### src/rtl/cpu_pkg.sv
// Shared CPU definitions: next-PC select codes, fetch FSM states, default widths.
package cpu_pkg;

    localparam int unsigned ADDR_WIDTH_DEF = 16;
    localparam int unsigned INSTR_WIDTH    = 16;
    localparam int unsigned DISP_WIDTH     = 8;

    // Next-PC select driven by the control FSM alongside PCEn
    typedef enum logic [1:0] {
        PC_INC  = 2'b00,
        PC_BR   = 2'b01,
        PC_JMP  = 2'b10,
        PC_HOLD = 2'b11
    } pc_state_e;

    // Instruction fetch sequencer states
    typedef enum logic [1:0] {
        FETCH_S   = 2'b00,
        CAPTURE_S = 2'b01,
        HOLD_S    = 2'b10
    } fetch_state_e;

endpackage

### src/rtl/pc_next_calc.sv
// Combinational next-PC selection: increment, PC-relative branch, register jump or hold.
module pc_next_calc
    import cpu_pkg::*;
#(
    parameter int unsigned ADDR_WIDTH = ADDR_WIDTH_DEF
) (
    input  logic [ADDR_WIDTH-1:0]  pc_i,
    input  pc_state_e              pc_state_i,
    input  logic [DISP_WIDTH-1:0]  disp_i,
    input  logic [15:0]            jump_target_i,
    output logic [ADDR_WIDTH-1:0]  pc_next_o,
    output logic [ADDR_WIDTH-1:0]  pc_plus1_o
);

    logic [ADDR_WIDTH-1:0] disp_ext;
    logic [ADDR_WIDTH-1:0] jump_ext;

    // Branch displacement is relative to the current PC, not PC+1; all sums wrap
    always_comb begin
        disp_ext   = {{(ADDR_WIDTH-DISP_WIDTH){disp_i[DISP_WIDTH-1]}}, disp_i};
        jump_ext   = ADDR_WIDTH'(jump_target_i);
        pc_plus1_o = pc_i + {{(ADDR_WIDTH-1){1'b0}}, 1'b1};
        pc_next_o  = pc_i;
        unique case (pc_state_i)
            PC_INC:  pc_next_o = pc_plus1_o;
            PC_BR:   pc_next_o = pc_i + disp_ext;
            PC_JMP:  pc_next_o = jump_ext;
            PC_HOLD: pc_next_o = pc_i;
            default: pc_next_o = pc_i;
        endcase
    end

endmodule

### src/rtl/instr_fetch_unit.sv
// Instruction fetch unit: owns the PC, reads synchronous instruction RAM and
// presents a held instruction word to the control FSM.
module instr_fetch_unit
    import cpu_pkg::*;
#(
    parameter int unsigned           ADDR_WIDTH   = ADDR_WIDTH_DEF,
    parameter logic [ADDR_WIDTH-1:0] RESET_VECTOR = '0
) (
    input  logic                    Clk,
    input  logic                    Reset_n,
    input  logic                    PCEn,
    input  logic [1:0]              PCState,
    input  logic [DISP_WIDTH-1:0]   Disp,
    input  logic [15:0]             JumpTarget,
    input  logic                    MemBusy,
    input  logic [INSTR_WIDTH-1:0]  MemData,
    output logic [ADDR_WIDTH-1:0]   MemAddr,
    output logic                    MemRdEn,
    output logic [ADDR_WIDTH-1:0]   PC,
    output logic [ADDR_WIDTH-1:0]   PCPlus1,
    output logic [INSTR_WIDTH-1:0]  Instr,
    output logic                    InstrValid
);

    fetch_state_e           state_q, state_d;
    logic [ADDR_WIDTH-1:0]  pc_q, pc_d;
    logic [INSTR_WIDTH-1:0] ir_q, ir_d;
    logic [ADDR_WIDTH-1:0]  pc_next;
    logic [ADDR_WIDTH-1:0]  pc_plus1;
    logic                   rd_en;

    pc_next_calc #(
        .ADDR_WIDTH (ADDR_WIDTH)
    ) u_pc_next_calc (
        .pc_i          (pc_q),
        .pc_state_i    (pc_state_e'(PCState)),
        .disp_i        (Disp),
        .jump_target_i (JumpTarget),
        .pc_next_o     (pc_next),
        .pc_plus1_o    (pc_plus1)
    );

    // State, PC and instruction register
    always_ff @(posedge Clk or negedge Reset_n) begin
        if (!Reset_n) begin
            state_q <= FETCH_S;
            pc_q    <= RESET_VECTOR;
            ir_q    <= '0;
        end else begin
            state_q <= state_d;
            pc_q    <= pc_d;
            ir_q    <= ir_d;
        end
    end

    // Fetch sequencing; PCEn is only honoured once the word is held
    always_comb begin
        state_d = state_q;
        pc_d    = pc_q;
        ir_d    = ir_q;
        rd_en   = 1'b0;
        unique case (state_q)
            FETCH_S: begin
                if (!MemBusy) begin
                    rd_en   = 1'b1;
                    state_d = CAPTURE_S;
                end
            end
            CAPTURE_S: begin
                ir_d    = MemData;
                state_d = HOLD_S;
            end
            HOLD_S: begin
                if (PCEn) begin
                    pc_d    = pc_next;
                    state_d = FETCH_S;
                end
            end
            default: state_d = FETCH_S;
        endcase
    end

    // Read strobe is masked by reset so no request escapes while Reset_n is low
    always_comb begin
        MemRdEn    = rd_en & Reset_n;
        MemAddr    = pc_q;
        PC         = pc_q;
        PCPlus1    = pc_plus1;
        Instr      = ir_q;
        InstrValid = (state_q == HOLD_S);
    end

endmodule

### config.mk
export PLATFORM = asap7
export DESIGN_NAME = instr_fetch_unit
export DESIGN_NICKNAME = d
export VERILOG_FILES = /design/src/rtl/cpu_pkg.sv /design/src/rtl/pc_next_calc.sv /design/src/rtl/instr_fetch_unit.sv
export SDC_FILE = /design/constraint.sdc
export NUM_CORES = 1
export LEC_CHECK = 0
export BUFFER_PORTS_ARGS = -buffer_cell BUFx2_ASAP7_75t_R
export CORE_MARGIN = 0.75
export CORE_UTILIZATION = 39
export CORNER = TC
export DETAILED_ROUTE_END_ITERATION = 8
export PLACE_DENSITY = 0.62
export SYNTH_ARGS = -nofsm -noshare
export SYNTH_HDL_FRONTEND = slang
export SYNTH_HIERARCHICAL = 1
export SYNTH_MINIMUM_KEEP_SIZE = 0
export SYNTH_SLANG_ARGS = --single-unit
export TNS_END_PERCENT = 10
### constraint.sdc
# times in ps, capacitances in fF
create_clock -name Clk -period 430 [get_ports Clk]
set_input_delay 43 -clock Clk [delete_from_list [all_inputs] [get_ports Clk]]
set_output_delay 43 -clock Clk [all_outputs]
set_load 1 [all_outputs]
# [Word-level counts from Yosys, hierarchy flattened]
# Cells that the tools add are included.
[word_totals] reg_bits=34 in_bits=46 elab_cells=24
[classes] n_addsub=2 n_eq_ne=7 muxes=6 bitwise=2 n_reduce_logical=4
[ops] op="case mux 16 bit (3 select lines)" n=1
[ops] op="adder 16 x 1 -> 16 bit, second input constant" n=1
[ops] op="adder 16 bit" n=1
[ops] op="== test 2 bit, second input constant" n=3
[ops] op="case mux 2 bit (3 select lines)" n=1
[ops] op="== test 2 x 1 -> 1 bit, second input constant" n=2
[ops] op="zero test 2 bit" n=2
[ops] op="2-to-1 mux 2 bit" n=2
[ops] op="inequality test 2 bit, second input constant" n=2
[ops] op="AND reduction 3 bit" n=1
[ops] op="2-to-1 mux 1 bit" n=2
[ops] op="AND reduction 2 bit" n=1
[ops] op="bitwise AND 1 bit" n=1
[ops] op="inverter 1 bit" n=1

# [Longest topological paths before layout]
# Gate-level depths: netlist of run 1.
[logic_depth] ltp_word=3 depth_mapped=12

# [Cells and area by module]
# The synthesis of run 1 kept the hierarchy.
[modules_own_cells] mod="pc_next_calc" n_inst=1 cells_per_inst=265 area_each_um2=29.729
[modules_own_cells] mod="instr_fetch_unit" n_inst=1 cells_per_inst=168 area_each_um2=23.459

# [Worst setup path before layout of run 1]
# OpenSTA, ideal clock, no wires.
[synth_timing] kind="flip-flop to flip-flop" start="register pc_q[0] (netlist: MemAddr[0])" end="register pc_q[6] (netlist: MemAddr[6])" setup_time_ps=19.7 arrival_ps=358.7 required_time_ps=410.3 slack_ps=51.6 path_stages_with_launch=13 synth_period_minus_slack_ps=378.4 cell_sequence="DFFASRHQNx1 > INVx1 > BUFx6f > AND2x2 > FAx1 > INVx1 > MAJx3 > OA211x2 > OR2x2 > XOR2x2 > AO221x1 > AND4x1 > AO21x1"
[synth_between] elab_chain_len=2
[synth_rtl] element="start: declaration" line_no="instr_fetch_unit.sv:26" source="logic [ADDR_WIDTH-1:0] pc_q, pc_d;"
[synth_rtl] element="start signal: assignment" line_no="instr_fetch_unit.sv:51" source="pc_q <= pc_d;"
[synth_rtl] element="adder 16 x 1 -> 16 bit or adder 16 bit (tied branches)" line_no="pc_next_calc.sv:22, pc_next_calc.sv:26"
[synth_rtl] element="case mux 16 bit (3 select lines) *" line_no="pc_next_calc.sv:24" source="unique case (pc_state_i)"
[synth_rtl] element="named net pc_next[6]" line_no="instr_fetch_unit.sv:28" source="logic [ADDR_WIDTH-1:0] pc_next;"
# The timed path passes the listed nets; every way through them passes the cells marked *.
# A chain may end at the register's enable or synchronous reset.

# [Worst setup path in the final report of run 1]
[layout_timing] start="register pc_q[1] (netlist: MemAddr[1])" end="output port PCPlus1[10]"
[layout_between] elab_chain_len=1
[layout_rtl] element="adder 16 x 1 -> 16 bit" line_no="pc_next_calc.sv:22" source="pc_plus1_o = pc_i + {{(ADDR_WIDTH-1){1'b0}}, 1'b1};"
[layout_rtl] element="end: declaration" line_no="instr_fetch_unit.sv:20" source="output logic [ADDR_WIDTH-1:0] PCPlus1,"
# Every way passes these cells.

==> parameters.txt, run 1 <==
Parameter                              Value

Power
  NetSw ... 0.362 mW
  Sw Share ... between 40% and 50%
  Share of total power in sequential cells ... between 10% and 20%
  Total power draw ... 0.863 mW
  Power density cells ... ~14000 nW/um2
  Clock network power share ... slightly above 8%
  Peak supply drop ... approximately 0.0037 V
  Share of total power in combinational logic ... between 70% and 80%
  Power Internal ... 0.501 mW
  Leakage dissipation ... about 47 nW

Timing
  Period utilisation layout ... 92.1%
  Peak Freq ... 2520 MHz
  Minimum clock period after layout ... roughly 400 ps
  Post-layout worst setup margin ... roughly 34 ps
  Final hold violation count ... 0
  RSZ-0062 raised after global routing ... no
  Worst-margin pin slew ... about 180 ps
  Worst Hold Slack ... 8.62 ps
  Max-slew headroom ... between 40% and 50%
  Layout Skew ... approximately 2.7 ps
  Number of max-slew violations in the final report ... 0
  Number of failing setup endpoints in the final timing report ... 0
  Total negative slack for setup checks ... 0 ps

Synth
  Share of flip-flops with an asynchronous set or reset ... 100%
  Post-synthesis simple-gate area fraction ... between 20% and 30%
  Area share of fa/ha/maj cells after synthesis ... 0.658%
  Most common flop cell mapped by yosys ... DFFASRHQNx1_ASAP7_75t_R
  Synth warn ... 33
  Combined area of all synthesized cells ... approximately 53 um2
  Number of distinct library cells after synthesis ... between 50 and 60
  Main combinational cell family by area after synthesis ... simple AND/OR/NAND/NOR gates
  Mean Syn Cell Area ... between 0.1 and 0.15 um2
  Portion of the post-synthesis area used by sequential elements ... 24.2%
  Mapped Cells ... roughly 430
  Yosys reg bits ... 34
  Area fraction in compound gates after synthesis ... about 25%
  Synthesized-area fraction occupied by xor and xnor cells ... about 11%

Job
  Max cap viols ... 0

Clocking
  Clock tree from TritonCTS ... built
  Number of sinks handled by clock tree synthesis ... 34
  Buffer cell driving the clock tree root ... BUFx4_ASAP7_75t_R
  Post-CTS resize count ... 0
  TritonCTS buffer count ... 5
  Clock transition at the registers of the reported paths ... 21 ps
  Post-CTS setup buffer count ... 0
  Maximum level of the CTS H-tree ... 2
  Deepest clock path buffer count ... 2
  Number of hold buffers added after CTS ... 0
  Source-to-sink clock delay at the later pin of the worst-skew pair ... 54 ps

Global route
  Largest net degree at the start of global routing ... 36
  Number of global-route vias before repair ... ~4300
  First-pass GRT wire length ... 2.12 mm
  Overall global routing resource usage ... under 10%
  Total global routing overflow ... 0

Critical path
  Data required, critical path ... ~390 ps
  Startpoint type of the worst setup path ... register
  Buf+Inv Stages, Crit Path ... 2
  Critical-path cell list ... INVx1, AND5x2, AND3x2, AND3x1, XNOR2x2, BUFx2
  Slowest CP cell ... AND5x2_ASAP7_75t_R
  Maximum fanout along the worst path ... 11
  Worst path top cell family by delay ... simple AND/OR/NAND/NOR gates
  Worst path max stage delay ... 60 ps
  Type of the setup path with the least slack ... reg -> out
  Worst EP arrival ... around 350 ps
  Endpoint type of the worst setup path ... output port

Floorplan
  Starting Density ... around two fifths
  Die outline width ... roughly 13 um
  Die Footprint ... roughly 170 um2
  Core box area ... about 140 um2
  Num ports ... roughly 110
  Die Height ... 13.2 um
  Row count ... 43

Drt
  Count of unresolved DRC violations after routing ... 0
  Wire length the detailed router placed on M2 ... around 530 um
  Antenna Violating Nets Remaining ... 0
  DR pass1 iterations ... 4
  Total detailed-routing wirelength ... 1.34 mm
  Post-DR vias/cell ... a little over 7
  Wire length per cell after detailed routing ... 2.10 um
  M3 Routed Length ... around 660 um
  Uppermost metal layer occupied by signal nets ... M5
  Detailed Route Iter0 Violations ... ~140
  Routed length on M4 ... around 100 um
  Via count ... 4577

Hold path
  Worst Hold Class ... in -> reg

Finish
  Final core utilization ... 46.6%
  # diodes ... 0
  Post-layout instance area ... ~63 um2
  Area added between synthesis and finish ... 18.6%
  Number of non-filler instances in the completed layout ... 635
  Share of final-layout standard cells stronger than drive strength 1 ... about half
  Number of nets in the final layout ... a little under 600

Placed design
  Placed wire-length estimate after detailed placement ... 1.01 mm
  GP Congestion ... roughly 0.57
  Count of buffers from port buffering ... between 100 and 150
  Pre-CTS setup slack ... just under 50 ps
  Cell area after placement ... approximately 62 um2
  Cell count after placement ... ~630

Outcome
  Run status ... finished clean
==> state kept, by name, indices dropped and copies added (netlist names) <==
name     count
Instr       16
MemAddr     16
state_q      2
==> worst min-delay path, delay by kind of cell <==
kind	cells	cell delay [ps]
buffers and inverters	2	19
and+or+nand+nor	1	16
==> power by group through the flow <==
| stage | registers (mW) | logic (mW) | clock network [mW] |
|---|---|---|---|
| 6_report | 0.170 | 0.622 | 0.0718 |
| 5_1_grt | 0.173 | 0.651 | 0.0756 |
| 4_1_cts | 0.170 | 0.623 | 0.0727 |
| 3_5_place_dp | 0.173 | 0.620 | 0 |
| 3_3_place_gp | 0.172 | 0.619 | 0 |
| 2_1_floorplan | 0.166 | 0.505 | 0 |
==> synth_stat cells, drive strengths merged, types with 4 or more instances <==
master,count,area (um2)
OR2,15,1.34
BUF,47,4.08
INV,51,2.36
AND2,24,2.10
AO22,6,0.787
AO21,46,4.20
AND5,7,1.17
XOR2,21,3.38
OAI21,4,0.467
OA211,15,1.75
XNOR2,16,2.58
AOI211,4,0.700
DFFASRHQN,34,12.9
NOR2,6,0.525
AO221,9,1.33
NAND2,12,1.11
AND4,25,2.58
OA21,17,1.74
AND3,33,3.02
OR3,15,1.36
==> final cells by class <==
type	instances	area (um2)
Tap cell	86	2.51
Tie cell	34	1.49
Clock buffer	8	0.962
Timing Repair Buffer	122	9.05
Multi-Input combinational cell	300	33.8
Fill cell	751	72.3
Inverter	51	2.36
Sequential cell	34	12.9
==> cells by family after synthesis <==
kind of cell,count (synthesis)
AND/OR/NAND/NOR,146
other,1
AO/OA/AOI/OAI,115
buffers and inverters,98
adder cells (fa/ha/maj),2
XOR/XNOR,37
flip-flops,34
==> cells in the final DEF, fill, tap and decap left out, types with 4 or more instances in the layout <==
cell type	instances
OR2x2_ASAP7_75t_R	14
DFFASRHQNx1_ASAP7_75t_R	34
NOR2x1_ASAP7_75t_R	6
AND5x1_ASAP7_75t_R	5
AND4x1_ASAP7_75t_R	23
XNOR2x2_ASAP7_75t_R	15
BUFx2_ASAP7_75t_R	112
OA21x2_ASAP7_75t_R	17
AND3x1_ASAP7_75t_R	31
INVx1_ASAP7_75t_R	49
AO21x1_ASAP7_75t_R	34
AOI211x1_ASAP7_75t_R	4
OA211x2_ASAP7_75t_R	15
BUFx4_ASAP7_75t_R	5
AO221x1_ASAP7_75t_R	8
OR3x1_ASAP7_75t_R	12
XOR2x2_ASAP7_75t_R	20
NAND2x1_ASAP7_75t_R	11
BUFx3_ASAP7_75t_R	11
AND2x2_ASAP7_75t_R	24
TIEHIx1_ASAP7_75t_R	34
AO22x1_ASAP7_75t_R	6
OAI21x1_ASAP7_75t_R	4
AO21x2_ASAP7_75t_R	12
==> final timing paths <==
path	slack, ps	start	to	depth (start not counted)
setup / recovery	34	MemAddr[1]	PCPlus1[10]	6
hold / removal	9	MemBusy	state_q[0]	3
setup reg to reg	46	MemAddr[1]	MemAddr[6]	10
hold reg to reg	70	Instr[6]	Instr[6]	2
max in group asynchronous	383	Reset_n	MemAddr[0]	1
min in group asynchronous	9	Reset_n	Instr[3]	1
==> layer usage <==
layer	GRT usage [%]	vias up
M7	0	-
M6	0	0
M5	2.38	0
M4	2.18	68
M3	19.1	285
M2	21.1	2523
M1	-	1701
(Power assumes the default switching activity.)
==> run 2: changes to the inputs <==
--- a/config.mk
+++ b/config.mk
@@ -10,7 +10,8 @@
 export CORE_UTILIZATION = 39
 export CORNER = TC
 export DETAILED_ROUTE_END_ITERATION = 8
-export PLACE_DENSITY = 0.62
+export PLACE_DENSITY_LB_ADDON = 0.25
+export SLEW_MARGIN = 20
 export SYNTH_ARGS = -nofsm -noshare
 export SYNTH_HDL_FRONTEND = slang
 export SYNTH_HIERARCHICAL = 1
==> constraint.sdc (replaced) <==
# times in ps, capacitances in fF
create_clock -name Clk -period 420 [get_ports Clk]
set_input_delay 42 -clock Clk [delete_from_list [all_inputs] [get_ports Clk]]
set_output_delay 42 -clock Clk [all_outputs]
set_load 1 [all_outputs]
==> run 2 against run 1 <==
Via count is 0.48% lower. Non-clock buffer count is 4 higher. Wire length is 0.22% lower. Critical path type unchanged. Critical endpoint is now PCPlus1[15]. Largest power group unchanged.
==> parameters.txt, run 2 (synthesized netlist as in run 1, its figures left out) <==
Parameter                              Value

Clocking
  Clock transition at the registers of the reported paths ... 21 ps (about the same)
  Buffer cell driving the clock tree root ... BUFx4_ASAP7_75t_R (unchanged)
  Clock tree from TritonCTS ... built (unchanged)
  Post-CTS setup buffer count ... 0 (unchanged)
  TritonCTS buffer count ... 5 (unchanged)
  Number of sinks handled by clock tree synthesis ... 34 (unchanged)
  Post-CTS resize count ... 0 (unchanged)
  Deepest clock path buffer count ... 2 (unchanged)
  Source-to-sink clock delay at the later pin of the worst-skew pair ... 54 ps (about the same)
  Number of hold buffers added after CTS ... 0 (unchanged)
  Maximum level of the CTS H-tree ... 2 (unchanged)

Floorplan
  Die Height ... 13.2 um (unchanged)
  Die Footprint ... 174 um2 (unchanged)
  Num ports ... 112 (unchanged)
  Die outline width ... 13.2 um (unchanged)
  Core box area ... 135 um2 (unchanged)
  Row count ... 43 (unchanged)
  Starting Density ... 39.3% (unchanged)

Outcome
  Run status ... finished clean (unchanged)

Drt
  Detailed Route Iter0 Violations ... 87 (was 139)
  Via count ... 4555 (was 4577)
  Total detailed-routing wirelength ... 1.33 mm (was 1.34 mm)
  Antenna Violating Nets Remaining ... 0 (unchanged)
  Count of unresolved DRC violations after routing ... 0 (unchanged)
  Post-DR vias/cell ... 7.13 (was 7.21)
  DR pass1 iterations ... 4 (unchanged)
  Wire length per cell after detailed routing ... 2.08 um (was 2.10 um)

Power
  Peak supply drop ... 0.00387 V (was 0.00369 V)
  Power density cells ... 14000 nW/um2 (was 13700 nW/um2)
  Leakage dissipation ... 47.7 nW (was 47.0 nW)

Hold path
  Worst Hold Class ... in -> async (was in -> reg)

Placed design
  Placed wire-length estimate after detailed placement ... 1.02 mm (was 1.01 mm)
  Count of buffers from port buffering ... 111 (unchanged)
  GP Congestion ... 0.603 (was 0.567)

Finish
  Final core utilization ... 46.9% (was 46.6%)
  Area added between synthesis and finish ... 19.5% (was 18.6%)
  Share of final-layout standard cells stronger than drive strength 1 ... 49.5% (was 49.2%)
  Most common cell after layout, fill and taps aside ... BUFx2_ASAP7_75t_R (unchanged)
  # diodes ... 0 (unchanged)
  Number of nets in the final layout ... 599 (was 595)
  Most frequent cells in the layout ... BUFx2_ASAP7_75t_R (111), INVx1_ASAP7_75t_R (49), DFFASRHQNx1_ASAP7_75t_R (34), TIEHIx1_ASAP7_75t_R (34), AO21x1_ASAP7_75t_R (34) (was BUFx2_ASAP7_75t_R (112), INVx1_ASAP7_75t_R (49), DFFASRHQNx1_ASAP7_75t_R (34), TIEHIx1_ASAP7_75t_R (34), AO21x1_ASAP7_75t_R (34))

Timing
  Number of max-slew violations in the final report ... 0 (unchanged)
  Final hold violation count ... 0 (unchanged)
  Number of failing setup endpoints in the final timing report ... 0 (unchanged)
  Period utilisation layout ... between 90% and 100%
  Max-slew headroom ... 43.8% (was 44.3%)
  Total negative slack for setup checks ... 0 ps (unchanged)
  Minimum clock period after layout ... ~390 ps
  Worst-margin pin slew ... 180 ps (was 178 ps)
  RSZ-0062 raised after global routing ... no (unchanged)
  Peak Freq ... 2550 MHz
  Worst Hold Slack ... 6.68 ps (was 8.62 ps)
  Layout Skew ... 3.11 ps (was 2.71 ps)

Critical path
  Endpoint type of the worst setup path ... output port (unchanged)
  Worst EP arrival ... 350 ps (was 353 ps)
  Startpoint type of the worst setup path ... register (unchanged)
  Maximum fanout along the worst path ... 14 (was 11)
  Data required, critical path ... 378 ps (was 387 ps)
  Type of the setup path with the least slack ... reg -> out (unchanged)

Global route
  First-pass GRT wire length ... 2.06 mm (was 2.12 mm)
  Total global routing overflow ... 0 (unchanged)
  Number of global-route vias before repair ... 4275 (was 4307)
  Overall global routing resource usage ... 9.06% (was 9.22%)
  Largest net degree at the start of global routing ... 36 (unchanged)

Job
  Max cap viols ... 0 (unchanged)
-- run 2: cell types whose count changed in the layout (fill, tap and decap cells not counted) --
cell / change
BUFx10_ASAP7_75t_R: -1
BUFx2_ASAP7_75t_R: -1
BUFx3_ASAP7_75t_R: +3
BUFx6f_ASAP7_75t_R: +1
BUFx8_ASAP7_75t_R: +2
-- run 2: report_power, final --
part / switching, mW / internal [mW]
Sequential: 0.0191 / 0.155
Combinational: 0.320 / 0.322
Clock: 0.0308 / 0.0452
-- run 2: cell type report --
class / instances / area [um2]
well taps: 86 / 2.51
fillers: 758 / 71.9
multi-input cells: 300 / 33.8
repair buffers: 126 / 9.46
flip-flops and latches: 34 / 12.9
inverters: 51 / 2.36
tie cells: 34 / 1.49
clock buffers: 8 / 1.04
-- run 2: critical path, stage by stage (launching register included) --
cell and delay, ps:
DFFASRHQNx1_ASAP7_75t_R 57, INVx1_ASAP7_75t_R 53, AND4x2_ASAP7_75t_R 58, AND3x4_ASAP7_75t_R 35
AND5x2_ASAP7_75t_R 44, XOR2x1_ASAP7_75t_R 25, BUFx2_ASAP7_75t_R 23
-- run 2: path summary, 6_finish.rpt --
kind	from	end	slack [ps]	cells past startpoint
setup / recovery	MemAddr[7]	PCPlus1[15]	28	6
hold / removal	Reset_n	Instr[5]	7	1
setup reg to reg	MemAddr[2]	MemAddr[15]	38	9
hold reg to reg	Instr[3]	Instr[3]	69	2
max in group asynchronous	Reset_n	Instr[7]	375	1
min in group Clk	MemBusy	state_q[0]	8	3
-- run 2: metrics by stage --
stage | cells | area [um2] | worst slack (ps) | total power, mW
after floorplan | 466 | 54.6 | 41.6 | 0.687
after global placement | 631 | 62.5 | 46.8 | 0.816
after detailed placement | 631 | 62.5 | 42.0 | 0.818
after CTS | 639 | 63.6 | 28.2 | 0.896
after global routing | 639 | 63.6 | 17.5 | 0.928
final | 639 | 63.6 | 28.1 | 0.892
-- run 2: metal layers --
| layer | wire length, um | up-vias | global-route usage (%) |
|---|---|---|---|
| M1 | - | 1709 | - |
| M5 | 54 | 0 | 2.57 |
| M4 | 102 | 70 | 2.11 |
| M6 | 0 | 0 | 0 |
| M2 | 505 | 2509 | 19.9 |
| M3 | 669 | 267 | 19.3 |
| M7 | 0 | - | 0 |
